--- src/rtl/reaction_pkg.sv ---
// reaction_pkg: shared timing constants for the reaction-game front end
package reaction_pkg;
  localparam int CLK_HZ = 50000000;
  localparam int DEF_DEBOUNCE_CYCLES = 500000;
  localparam int DEF_HOLD_CYCLES = 100000000;
endpackage

--- src/rtl/debounce_channel.sv ---
// debounce_channel: synchronize, debounce and rise-detect one raw button
module debounce_channel
  import reaction_pkg::*;
#(
  parameter int DEBOUNCE_CYCLES = DEF_DEBOUNCE_CYCLES
) (
  input  logic clk,
  input  logic rst_n,
  input  logic raw,
  output logic lvl,
  output logic rise
);
  localparam int CW = $clog2(DEBOUNCE_CYCLES + 1);
  logic [1:0] sync;
  logic [CW-1:0] cnt;
  logic lvl_d;
  // two-flop synchronizer feeding a restart-on-reversion counter; the level flips once the difference has persisted
  always_ff @(posedge clk or negedge rst_n)
    if (!rst_n) begin
      sync <= '0;
      cnt <= '0;
      lvl <= 1'b0;
      lvl_d <= 1'b0;
    end else begin
      sync <= {sync[0], raw};
      lvl_d <= lvl;
      if (sync[1] == lvl) cnt <= '0;
      else if (cnt == CW'(DEBOUNCE_CYCLES - 1)) begin
        cnt <= '0;
        lvl <= ~lvl;
      end else cnt <= cnt + 1'b1;
    end
  assign rise = lvl & ~lvl_d;
endmodule

--- src/rtl/button_conditioner.sv ---
// button_conditioner: debounced press pulses plus a long-hold reset request
module button_conditioner
  import reaction_pkg::*;
#(
  parameter int DEBOUNCE_CYCLES = DEF_DEBOUNCE_CYCLES,
  parameter int HOLD_CYCLES = DEF_HOLD_CYCLES
) (
  input  logic clk,
  input  logic reset,
  input  logic start_raw,
  input  logic react_raw,
  input  logic reset_raw,
  output logic start_btn,
  output logic react_btn,
  output logic reset_req,
  output logic start_lvl,
  output logic react_lvl,
  output logic reset_lvl
);
  localparam int HW = $clog2(HOLD_CYCLES + 1);
  logic [1:0] rst_sync;
  logic rst_n;
  logic reset_rise;
  logic [HW-1:0] hold;
  // reset asserts immediately and releases two edges later, aligned to clk
  always_ff @(posedge clk or negedge reset)
    if (!reset) rst_sync <= '0;
    else rst_sync <= {rst_sync[0], 1'b1};
  assign rst_n = rst_sync[1];
  debounce_channel #(.DEBOUNCE_CYCLES(DEBOUNCE_CYCLES)) u_start (
    .clk(clk), .rst_n(rst_n), .raw(start_raw), .lvl(start_lvl), .rise(start_btn)
  );
  debounce_channel #(.DEBOUNCE_CYCLES(DEBOUNCE_CYCLES)) u_react (
    .clk(clk), .rst_n(rst_n), .raw(react_raw), .lvl(react_lvl), .rise(react_btn)
  );
  debounce_channel #(.DEBOUNCE_CYCLES(DEBOUNCE_CYCLES)) u_reset (
    .clk(clk), .rst_n(rst_n), .raw(reset_raw), .lvl(reset_lvl), .rise(reset_rise)
  );
  // hold timer starts on the debounced press, saturates, and clears once released
  always_ff @(posedge clk or negedge rst_n)
    if (!rst_n) hold <= '0;
    else hold <= !reset_lvl ? '0 : reset_rise ? HW'(1) : hold == HW'(HOLD_CYCLES) ? hold : hold + 1'b1;
  assign reset_req = reset_lvl && hold == HW'(HOLD_CYCLES);
endmodule

--- config.mk ---
export PLATFORM = ihp-sg13g2
export DESIGN_NAME = button_conditioner
export DESIGN_NICKNAME = d
export VERILOG_FILES = /design/src/rtl/reaction_pkg.sv /design/src/rtl/debounce_channel.sv /design/src/rtl/button_conditioner.sv
export SDC_FILE = /design/constraint.sdc
export NUM_CORES = 1
export LEC_CHECK = 0
export BUFFER_PORTS_ARGS = -buffer_cell sg13g2_buf_2
export CORE_ASPECT_RATIO = 0.75
export CORE_MARGIN = 20
export CORE_UTILIZATION = 30
export CTS_CLUSTER_SIZE = 5
export DETAILED_ROUTE_END_ITERATION = 10
export HOLD_SLACK_MARGIN = 0.15
export PLACE_DENSITY_LB_ADDON = 0.25
export SLEW_MARGIN = 25
export SYNTH_ARGS = -nofsm -noshare
export SYNTH_HDL_FRONTEND = slang
export SYNTH_SLANG_ARGS = --single-unit
export TNS_END_PERCENT = 10
--- constraint.sdc ---
create_clock -name clk -period 4.4 [get_ports clk]
set_clock_uncertainty 0.05 [all_clocks]
set_input_delay 0.44 -clock clk [delete_from_list [all_inputs] [get_ports clk]]
set_output_delay 0.44 -clock clk [all_outputs]
set_load 0.01 [all_outputs]
# Word level (Yosys, flattened, before mapping)

Index checks and enable logic that the tools add are counted.

Bits in registers: 98
Bits in latches: 0
RAM bits: 0
ROM bits: 0
Input bits: 5
Output and inout port bits: 6
Word-level logic and storage cells: 51
Memories kept: 0

$add $sub $neg: 4
$mul: 0
Divide/modulo/power cells: 0
$lt $le $gt $ge: 0
Eq/ne operators: 8
Shift-type cells: 0
Mux-type cells: 9
Bitwise logic cells: 12
Reductions and logical operators: 4

Operators with widths:

| kind                  | number |
|---|---|
| $mux 19               | 6 |
| $mux 27               | 3 |
| $add 19x1->19 const B | 3 |
| $eq 19x19->1 const B  | 3 |
| $add 27x1->27 const B | 1 |
| $eq 27x27->1 const B  | 1 |
| $not 1->1             | 9 |
| $reduce_and 2->1      | 3 |
| $and 1x1->1           | 3 |
| $eq 1x1->1            | 3 |
| $ne 3x3->1 const B    | 1 |
| $logic_and 1x1->1     | 1 |

# Depth between registers and ports, before layout

Gate-level depths: netlist of the first run.

Word-level depth: 4
Gate-level depth with buffers: 7
Depth with buffers taken out: 4

# Cells and area by module

A second synthesis of the first run with hierarchy kept.

Cell total of the unflattened synthesis: 494
Area total of the unflattened synthesis: 8818.0 sq um

Modules (own cells, without submodules):

| module             | instances | cells each | area an instance (sq um) | seq. area each (sq um) |
|---|---|---|---|---|
| debounce_channel   | 3         | 107        | 1983.1                   | 1126.7 |
| button_conditioner | 1         | 173        | 2868.6                   | 1420.7 |

# Worst setup path before layout of the first run

Ideal clock, no wire load.

Kind: register to output
From: register u_reset.lvl
To: output port reset_req
Arrival time: 826 ps
Required time: 3910 ps
Slack: 3084 ps
Stages on the path, launching flop included: 6
Buffers on the path: 1
Cells stage by stage: dfrbpq_1 -> buf_1 -> nand2_1 -> nor3_1 -> nand4_1 -> nor4_1

Cells in the longest elaborated chain, start to end: 1

Ends and longest elaborated chain:

| item                   | RTL line                 | text |
|---|---|---|
| start, declared        | debounce_channel.sv:10   | `output logic lvl,` |
| start signal, assigned | debounce_channel.sv:30   | `lvl <= ~lvl;` |
| $logic_and 1x1->1      | button_conditioner.sv:43 | `assign reset_req = reset_lvl && hold == HW'(HOLD_CYCLES);` |
| end, declared          | button_conditioner.sv:15 | `output logic reset_req,` |

Every way passes these cells.

# Final worst setup path of the first run

From: register hold[20]
To: output port reset_req

Cells in the longest elaborated chain, start to end: 2

Ends and longest elaborated chain:

| item                   | RTL line                 | text |
|---|---|---|
| start, declared        | button_conditioner.sv:24 | `logic [HW-1:0] hold;` |
| start signal, assigned | button_conditioner.sv:42 | `else hold <= !reset_lvl ? '0 : reset_rise ? HW'(1) : hold == HW'(HOLD_CYCLES) ? hold : hold + 1'b1;` |
| $eq 27x27->1           | button_conditioner.sv:43 |  |
| $logic_and 1x1->1      | button_conditioner.sv:43 |  |

Every way passes these cells.

==> results of run 1 <==
## power by group through the flow
stage	clock, mW	combinational (mW)	sequential (mW)
after floorplan	0	0.0129	1.24
after global placement	0	0.0270	1.23
after detailed placement	0	0.0274	1.23
after CTS	0.846	0.0285	1.22
after global routing	0.879	0.0313	1.22
final	0.825	0.0275	1.22
## routing by layer
layer | global-route usage, % | part of all wire, % | up-vias | wire [um]
Metal2 | 9.120 | 50 | 1690 | 6740
Metal1 | - | - | 1979 | -
Metal3 | 7.327 | 49 | 49 | 6589
Metal4 | 0 | 1.1 | 0 | 155
Metal5 | 0 | 0 | - | 0
## per-stage QoR
stage	hold slack [ns]	util, %	total power [mW]
floorplan	0.1336	-	1.253
global placement	0.1338	30.61	1.258
detailed placement	0.1342	30.61	1.259
CTS	0.1664	33.48	2.095
global route	0.1535	33.48	2.132
finish	0.1638	33.48	2.073
## worst max-delay path by stage
stage                               start                   end  slack, ns
CTS                  hold[20]$_DFFE_PN0P_             reset_req       2.65
global route         hold[20]$_DFFE_PN0P_             reset_req       2.57
finish               hold[20]$_DFFE_PN0P_             reset_req       2.66
floorplan           rst_sync[1]$_DFF_PN0_   hold[0]$_DFFE_PN0P_       2.35
global placement      hold[0]$_DFFE_PN0P_  hold[20]$_DFFE_PN0P_       2.96
detailed placement    hold[0]$_DFFE_PN0P_  hold[21]$_DFFE_PN0P_       2.88
## flip-flops by register name, indices dropped and copies added (netlist names)
| name | cells |
|---|---|
| u_reset.cnt | 19 |
| u_react.lvl_d | 1 |
| u_start.lvl | 1 |
| u_start.sync | 2 |
| u_start.lvl_d | 1 |
| u_reset.sync | 2 |
| u_start.cnt | 19 |
| u_reset.lvl | 1 |
| rst_sync | 2 |
| u_react.sync | 2 |
| u_reset.lvl_d | 1 |
| u_react.lvl | 1 |
| hold | 27 |
| u_react.cnt | 19 |
## layout by cell type, fill, tap and decap left out
cell type / instances
a21oi_2: 2
nor2b_1: 5
and2_1: 14
nand3_1: 21
nor3_1: 26
nand2_2: 1
tiehi: 1
buf_8: 1
buf_16: 16
inv_1: 39
mux2_1: 14
dfrbpq_1: 98
nand2b_1: 5
nand4_1: 31
a221oi_1: 4
buf_1: 29
and3_1: 3
a21oi_1: 14
or3_1: 8
xor2_1: 18
nor2_1: 63
xnor2_1: 36
and4_1: 11
nor4_2: 3
or2_1: 4
buf_2: 10
nor4_1: 33
o21ai_1: 19
or4_1: 6
nand3b_1: 1
nand2_1: 23
nor3_2: 1
dlygate4sd3_1: 2
## cell families after synthesis
group                     after synthesis
AOI/OAI and AO/OA                      39
xor gates and xnor gates               54
buffers and inverters                  70
DFF                                    98
muxes                                  14
other                                   1
and+or+nand+nor                       259
## worst reg2reg max path, delay by kind of cell (launching register included)
kind	cells	stage delay, ns
AO/OA/AOI/OAI	1	0.08
buffers and inverters	2	0.32
flip-flops	1	0.24
AND/OR/NAND/NOR	3	0.68
## cell type report
class / instances / area [um^2]
Tie cell: 1 / 7.258
Inverter: 25 / 136.1
Timing Repair Buffer: 41 / 333.9
Sequential cell: 98 / 4801
Multi-Input combinational cell: 366 / 3917
Clock buffer: 17 / 749.3
Clock inverter: 14 / 76.20
Fill cell: 1900 / 19910
## what timing repair did
action | 4_1_cts | 5_1_grt
hold endpoints to repair | 2 | 0
gates resized for setup | 0 | 0
hold buffers | 2 | 0
==> flow_metrics.env, run 1 <==
export IMPL_wirelength_um=13490
export IMPL_syn_to_final_growth_pct=7.598
export IMPL_violations="max-fanout violations"
export IMPL_p_sw_uw=296.2
export IMPL_grt_pass1_vias=3873
export IMPL_syn_area_mm2=0.009313
export IMPL_cts_setup_buffers=0
export IMPL_final_nets=555
export IMPL_yosys_warnings=1
export IMPL_viasPerCell=6.616
export IMPL_synthSimpleGateAreaFrac_pct=26.77
export IMPL_min_path_cells=0
export IMPL_synthCells=535
export IMPL_grt_setup_unrepaired="false"
export IMPL_max_slew_margin_pct=83.22
export IMPL_cp_num_buf_inv=1
export IMPL_diodes=0
export IMPL_synth_xor_area_share_pct=8.416
export IMPL_setup_tns_ns=0
export IMPL_num_io_pins=11
export IMPL_worst_path_stages=4
export IMPL_cts_tree="done"
export IMPL_clkLatencyLatePin_ns=0.29
export IMPL_path_clk_slew_ns=0.03
export IMPL_cts_buffers=17
export IMPL_synth_comb_area_leader="simple AND/OR/NAND/NOR gates"
export IMPL_grt_start_max_net_pins=17
export IMPL_r2r_start="hold[0]$_DFFE_PN0P_"
export IMPL_cts_num_sinks=98
export IMPL_dpl_instance_area_mm2=0.009163
export IMPL_swShare_pct=14.29
export IMPL_arrival_ns=1.25
export IMPL_maxCapViolCount=0
export IMPL_cp_start_kind="register"
export IMPL_critPathCaptureType="output pin"
export IMPL_fin_crit_sh_pct=39.61
export IMPL_fin_area_mm2=0.01002
export IMPL_core_area_mm2=0.02993
export IMPL_synth_cell_type_count=33
export IMPL_place_gp_congestion=0.4562
export IMPL_r2r_end="hold[21]$_DFFE_PN0P_"
export IMPL_ir_worst_vdd_mv=3.340
export IMPL_grt_pass1_wl_um=22660
export IMPL_pre_cts_slack_ns=2.882
export IMPL_worstHoldStart="u_start.sync[0]$_DFF_PN0_"
export IMPL_path_cells="and3_1, nand4_1, nor4_1, buf_2"
export IMPL_drc=0
export IMPL_ys_ff_latch=98
export IMPL_seq_area_frac_synth_pct=51.55
export IMPL_synth_compound_area_share_pct=4.150
export IMPL_syn_num_nets=540
export IMPL_run_status="complete, but fails checks"
export IMPL_yosys_top_cells_count="dfrbpq_1, nor2_1, xnor2_1"
export IMPL_synth_avg_cell_area_um2=17.41
export IMPL_total_leakage_power_nw=1293
export IMPL_ant_nets=0
export IMPL_finalSetupViolations=0
export IMPL_critPathMaxStageDelay_ns=0.26
export IMPL_r2r_cells=6
export IMPL_slew_violations=0
export IMPL_start_util_pct=31.11
export IMPL_grt_util_all_layers_pct=4.070
export IMPL_fp_dieH_um=192.6
export IMPL_cts_buffer_depth=2
export IMPL_yosysTopAreaCell="dfrbpq_1"
export IMPL_critPathSlowestCell="nand4_1"
export IMPL_clock_fmax_mhz=573.8
export IMPL_dr_pass1_iters=4
export IMPL_place_hpwl_um=9872
export IMPL_yosysMostFrequentCell="dfrbpq_1"
export IMPL_synth_area_leaders="dfrbpq_1, xnor2_1, nor2_1, nor4_1, nand4_1"
export IMPL_crit_fanout=5
export IMPL_cts_root_buf="buf_8"
export IMPL_antenna_found_initial=0
export IMPL_wl_per_cell_um=23.99
export IMPL_yosysTopAreaCellShare_pct=51.55
export IMPL_holdPathEnd="u_start.sync[1]$_DFF_PN0_"
export IMPL_port_buffers=10
export IMPL_combPwrFrac_pct=1.3
export IMPL_gr_total_overflow=0
export IMPL_drive_above_1_share_pct=6.050
export IMPL_critical_path_required_ns=3.91
export IMPL_hold_viol=0
export IMPL_nWellTaps=0
export IMPL_critPathKind="register to output pin"
export IMPL_intPower_mw=1.776
export IMPL_p_per_area_mw_per_mm2=206.9
export IMPL_finalCriticalPeriod_ns=1.743
export IMPL_placedCellCount=529
export IMPL_tightest_slew_ns=0.4208
export IMPL_drt_iter0_markers=101
export IMPL_muxShareOfSynthArea_pct=2.727
export IMPL_power_frac_clock_pct=39.8
export IMPL_rows=39
export IMPL_path_delay_family="simple AND/OR/NAND/NOR gates"
export IMPL_finalWorstSetupSlack_ns=2.657
export IMPL_r2r_setup_slack_ns=2.90
export IMPL_die_w_um=243.5
export IMPL_hold_path_class="register to register"
export IMPL_drv_fanout=1
export IMPL_seqPwrFrac_pct=58.9
export IMPL_synthFlopType="dfrbpq_1"
export IMPL_die_area_mm2=0.04689
export IMPL_vias=3718
export IMPL_htreeDepth=4
export IMPL_stdcell_count=562
No activity file was read; power rests on OpenSTA's default activity.
==> inputs of run 2 (changes only) <==
Clock period 4.4 ns to 1.53 ns, I/O delays scaled along.
==> run 2 against run 1 <==
Effect of this change: non-clock buffer count rose by 22; the flow still finishes with violations (max-fanout violations); flip-flop and latch count unchanged; sequential share of layout area is 1.1 points lower; sequential power increased to 2.9 times the previous value; power increased to 2.9 times the previous value; critical path depth is 1 higher; die area unchanged; highest routed layer is now Metal5; first-iteration DRC count grew 75%; critical path type is now register to register; register-to-register slack worse by 2.8 ns.
==> flow_metrics.env, run 2 (synthesis gave the netlist of run 1 again) <==
export IMPL_tightest_slew_ns=0.3689
export IMPL_p_per_area_mw_per_mm2=583.1
export IMPL_hold_path_class="register to register"
export IMPL_diodes=0
export IMPL_drc=0
export IMPL_final_nets=577
export IMPL_finalSetupViolations=0
export IMPL_largest_register_ffs=27
export IMPL_path_delay_family="simple AND/OR/NAND/NOR gates"
export IMPL_wl_per_cell_um=23.96
export IMPL_final_common_cell="dfrbpq_1"
export IMPL_die_w_um=243.5
export IMPL_port_buffers=10
export IMPL_syn_to_final_growth_pct=10.05
export IMPL_cts_root_buf="buf_8"
export IMPL_core_area_mm2=0.02993
export IMPL_drt_iter0_markers=177
export IMPL_total_leakage_power_nw=1278
export IMPL_ir_worst_vdd_mv=6.216
export IMPL_drt_metal2_wl_um=7014
export IMPL_path_cells="nand4_1, or4_1, buf_1, nor3_1, mux2_1"
export IMPL_r2r_setup_slack_ns=0.07
export IMPL_dr_wl_metal4_um=214
export IMPL_vias=3924
export IMPL_htreeDepth=4
export IMPL_largest_register="hold"
export IMPL_wirelength_um=14010
export IMPL_dr_pass1_iters=4
export IMPL_dpl_instance_area_mm2=0.009290
export IMPL_maxCapViolCount=0
export IMPL_nWellTaps=0
export IMPL_gr_total_overflow=0
export IMPL_viasPerCell=6.708
export IMPL_grt_setup_unrepaired="false"
export IMPL_r2r_cells=5
export IMPL_place_gp_congestion=0.4577
export IMPL_metal3_length_um=6779
export IMPL_setup_tns_ns=0
export IMPL_holdWs_ns=0.1470
export IMPL_r2r_start="hold[11]$_DFFE_PN0P_"
export IMPL_violations="max-fanout violations"
export IMPL_drv_fanout=1
export IMPL_clock_fmax_mhz=685.0
export IMPL_slew_violations=0
export IMPL_fin_area_mm2=0.01025
export IMPL_cp_num_buf_inv=1
export IMPL_clkLatencyLatePin_ns=0.30
export IMPL_place_hpwl_um=10130
export IMPL_stdcell_count=585
export IMPL_critPathCaptureType="register"
export IMPL_multi_input_area_mm2=0.003939
export IMPL_placedCellCount=546
export IMPL_hold_viol=0
export IMPL_grt_util_all_layers_pct=4.232
export IMPL_min_path_cells=0
export IMPL_critPathSlowestCell="or4_1"
export IMPL_worstHoldStart="u_react.sync[0]$_DFF_PN0_"
export IMPL_cts_buffer_depth=2
export IMPL_path_clk_slew_ns=0.03
export IMPL_fp_dieH_um=192.6
export IMPL_die_area_mm2=0.04689
export IMPL_rows=39
export IMPL_ant_nets=0
export IMPL_finalCriticalPeriod_ns=1.460
export IMPL_grt_pass1_vias=3987
export IMPL_layout_common_cells="dfrbpq_1, nor2_1, buf_1"
export IMPL_critPathMaxStageDelay_ns=0.34
export IMPL_cp_start_kind="register"
export IMPL_grt_pass1_wl_um=23350
export IMPL_num_io_pins=11
export IMPL_fin_crit_sh_pct=95.41
export IMPL_final_seq_area_mm2=0.004803
export IMPL_crit_fanout=6
export IMPL_worst_path_stages=5
export IMPL_fill_cells=1909
export IMPL_critical_path_required_ns=1.66
export IMPL_cts_num_sinks=98
export IMPL_max_slew_margin_pct=85.29
export IMPL_run_status="complete, but fails checks"
export IMPL_start_util_pct=31.11
export IMPL_arrival_ns=1.59
export IMPL_holdPathEnd="u_react.sync[1]$_DFF_PN0_"
export IMPL_cts_buffers=17
export IMPL_antenna_found_initial=0
export IMPL_r2r_end="hold[18]$_DFFE_PN0P_"
export IMPL_cts_tree="done"
export IMPL_p_total_mw=5.976
export IMPL_drive_above_1_share_pct=6.496
export IMPL_critPathKind="register to register"
export IMPL_grt_start_max_net_pins=17
==> run 2: power by group <==
part / total (mW) / switching (mW) / internal (mW)
clock network: 2.38 / 0.776 / 1.60
registers: 3.51 / 0.0194 / 3.49
logic: 0.0892 / 0.0567 / 0.0324
total: 5.98 / 0.852 / 5.12
==> run 2: layer usage <==
metal / GRT usage (%) / share of wire, %
Metal5: 0 / 0.036
Metal2: 9.717 / 50
Metal3: 7.437 / 48
Metal4: 0 / 1.5
==> run 2: how the worst max path moves through the flow <==
stage                                startpoint              endpoint  slack (ns)
after detailed placement   hold[12]$_DFFE_PN0P_  hold[18]$_DFFE_PN0P_        0.11
after CTS                   hold[4]$_DFFE_PN0P_             reset_req        0.02
after global routing       hold[14]$_DFFE_PN0P_             reset_req      0.0009
final                      hold[11]$_DFFE_PN0P_  hold[18]$_DFFE_PN0P_        0.07
after floorplan           rst_sync[1]$_DFF_PN0_   hold[0]$_DFFE_PN0P_        0.27
after global placement     hold[12]$_DFFE_PN0P_  hold[18]$_DFFE_PN0P_        0.15
==> run 2: worst reg2reg max path, delay by kind of cell, from the launching register on <==
| kind | cells | stage delay [ns] |
|---|---|---|
| AND/OR/NAND/NOR | 3 | 0.71 |
| flip-flops | 1 | 0.24 |
| multiplexers | 1 | 0.19 |
| buffers and inverters | 1 | 0.15 |
==> run 2: layout make-up <==
type	instances	share of cell area [%]
clock buffers	18	7.382
clock inverters	14	0.7435
inverters	25	1.328
multi-input cells	366	38.43
flip-flops and latches	98	46.86
tie cells	1	0.07081
repair buffers	63	5.187
==> run 2: per-stage QoR <==
step	setup WS (ns)	util, %
floorplan	0.2747	-
global placement	0.1488	31.04
detailed placement	0.1074	31.04
CTS	0.02220	34.17
global route	0.0009062	34.24
finish	0.07020	34.24
==> run 2: timing repair <==
item	CTS	global route
pin swaps	1	1
hold endpoints to repair	7	0
setup endpoints to repair	1	1
setup buffers	1	0
resized for setup	0	2
hold buffers	6	0
==> inputs of run 3 (changes only) <==
Settings changed: REMOVE_ABC_BUFFERS set to 1.
==> run 3 against run 2 <==
Effect of this change: the flow still finishes with violations (max-fanout violations); clock-buffer cell count is 1 lower; critical endpoint is now reset_req; utilization is 0.12 points higher; critical path type is now register to output pin; power is 0.14% lower.
==> flow_metrics.env, run 3 (synthesis gave the netlist of run 1 again) <==
export IMPL_critPathCaptureType="output pin"
export IMPL_vias=3768
export IMPL_max_slew_margin_pct=86.04
export IMPL_cts_root_buf="buf_8"
export IMPL_drv_fanout=1
export IMPL_final_nets=580
export IMPL_path_delay_family="simple AND/OR/NAND/NOR gates"
export IMPL_critPathSlowestCell="and4_1"
export IMPL_metal2_usage_pct=9.291
export IMPL_drive_above_1_share_pct=6.644
export IMPL_grt_util_all_layers_pct=4.072
export IMPL_layout_common_cells="dfrbpq_1, nor2_1, buf_1"
export IMPL_diodes=0
export IMPL_finalSetupViolations=0
export IMPL_worstHoldStart="u_start.lvl$_DFFE_PN0P_"
export IMPL_fin_crit_sh_pct=91.76
export IMPL_use_metal3_pct=7.202
export IMPL_slew_violations=0
export IMPL_final_seq_area_mm2=0.004801
export IMPL_core_area_mm2=0.02993
export IMPL_ant_nets=0
export IMPL_cp_num_buf_inv=1
export IMPL_grt_start_max_net_pins=17
export IMPL_final_common_cell="dfrbpq_1"
export IMPL_grt_pass1_vias=3961
export IMPL_drt_iter0_markers=112
export IMPL_arrival_ns=1.20
export IMPL_clkLatencyLatePin_ns=0.30
export IMPL_use_metal4_pct=0
export IMPL_stdcell_count=587
export IMPL_syn_to_final_growth_pct=10.42
export IMPL_fill_cells=1926
export IMPL_hold_viol=0
export IMPL_crit_fanout=6
export IMPL_critPathMaxStageDelay_ns=0.26
export IMPL_wl_per_cell_um=22.93
export IMPL_cts_tree="done"
export IMPL_fp_dieH_um=192.6
export IMPL_antenna_found_initial=0
export IMPL_largest_register="hold"
export IMPL_gr_total_overflow=0
export IMPL_place_hpwl_um=9895
export IMPL_port_buffers=10
export IMPL_ir_worst_vdd_mv=5.715
export IMPL_r2r_start="hold[12]$_DFFE_PN0P_"
export IMPL_r2r_end="hold[21]$_DFFE_PN0P_"
export IMPL_cts_buffers=17
export IMPL_total_leakage_power_nw=1269
export IMPL_r2r_cells=6
export IMPL_path_clk_slew_ns=0.03
export IMPL_critical_path_required_ns=1.33
export IMPL_cp_start_kind="register"
export IMPL_grt_busiest_layer="Metal2"
export IMPL_grt_pass1_wl_um=22660
export IMPL_worst_path_stages=4
export IMPL_endpoint="reset_req"
export IMPL_critPathKind="register to output pin"
export IMPL_cts_num_sinks=98
export IMPL_die_area_mm2=0.04689
export IMPL_clock_fmax_mhz=712.3
export IMPL_cts_buffer_depth=2
export IMPL_p_per_area_mw_per_mm2=580.3
export IMPL_p_total_mw=5.968
export IMPL_tightest_slew_ns=0.3499
export IMPL_finalCriticalPeriod_ns=1.404
export IMPL_violations="max-fanout violations"
export IMPL_drc=0
export IMPL_viasPerCell=6.419
export IMPL_place_gp_congestion=0.4569
export IMPL_htreeDepth=4
export IMPL_dr_pass1_iters=4
export IMPL_rows=39
export IMPL_run_status="complete, but fails checks"
export IMPL_startpoint="hold[14]$_DFFE_PN0P_"
export IMPL_wirelength_um=13460
export IMPL_path_cells="and4_1, nand4_1, nor4_2, buf_2"
export IMPL_largest_register_ffs=27
export IMPL_maxCapViolCount=0
export IMPL_nWellTaps=0
export IMPL_hold_path_class="register to register"
export IMPL_die_w_um=243.5
export IMPL_grt_setup_unrepaired="false"
export IMPL_num_io_pins=11
export IMPL_r2r_setup_slack_ns=0.16
export IMPL_multi_input_area_mm2=0.003939
export IMPL_start_util_pct=31.11
export IMPL_placedCellCount=547
-- run 3: worst min path at each step --
stage | to | slack (ns) | cells past startpoint
6_report | u_start.lvl_d$_DFF_PN0_ | 0.22 | 0
2_1_floorplan | rst_sync[1]$_DFF_PN0_ | 0.13 | 0
3_5_place_dp | u_reset.sync[1]$_DFF_PN0_ | 0.13 | 0
3_3_place_gp | u_start.sync[1]$_DFF_PN0_ | 0.14 | 0
5_1_grt | u_start.lvl_d$_DFF_PN0_ | 0.24 | 0
4_1_cts | u_start.lvl_d$_DFF_PN0_ | 0.22 | 0
-- run 3: through the flow --
step / instance area (um^2) / util [%] / worst slack [ns] / TNS (ns) / hold WS [ns]
finish: 10280 / 34.36 / 0.1261 / 0 / 0.2207
global route: 10280 / 34.36 / 0.003143 / 0 / 0.2350
CTS: 10270 / 34.30 / 0.01595 / 0 / 0.2210
detailed placement: 9299 / 31.07 / 0.1775 / 0 / 0.1342
global placement: 9299 / 31.07 / 0.1769 / 0 / 0.1353
floorplan: 8862 / - / -0.5228 / -50.18 / 0.1336
-- run 3: cell type report --
cell class              count  share of cell area [%]
flip-flops and latches     98                   46.68
multi-input cells         366                   38.30
clock buffers              17                   7.287
repair buffers             66                   5.593
inverters                  25                   1.323
clock inverters            14                  0.7410
tie cells                   1                 0.07057
-- run 3: repair_timing --
item | 4_1_cts | 5_1_grt
setup endpoints to repair | 1 | 1
hold endpoints to repair | 9 | 0
hold buffers | 8 | 0
setup buffers | 0 | 1
pin swaps | 1 | 2
gates resized for setup | 1 | 1
-- run 3: layer usage --
layer	wire (um)	up-vias
Metal5	0	-
Metal4	115	0
Metal3	6382	31
Metal2	6964	1713
Metal1	-	2024
-- run 3: report_power, final --
group | switching (mW) | internal [mW]
Clock | 0.773 | 1.59
Combinational | 0.0556 | 0.0358
Sequential | 0.0187 | 3.49
Total | 0.848 | 5.12
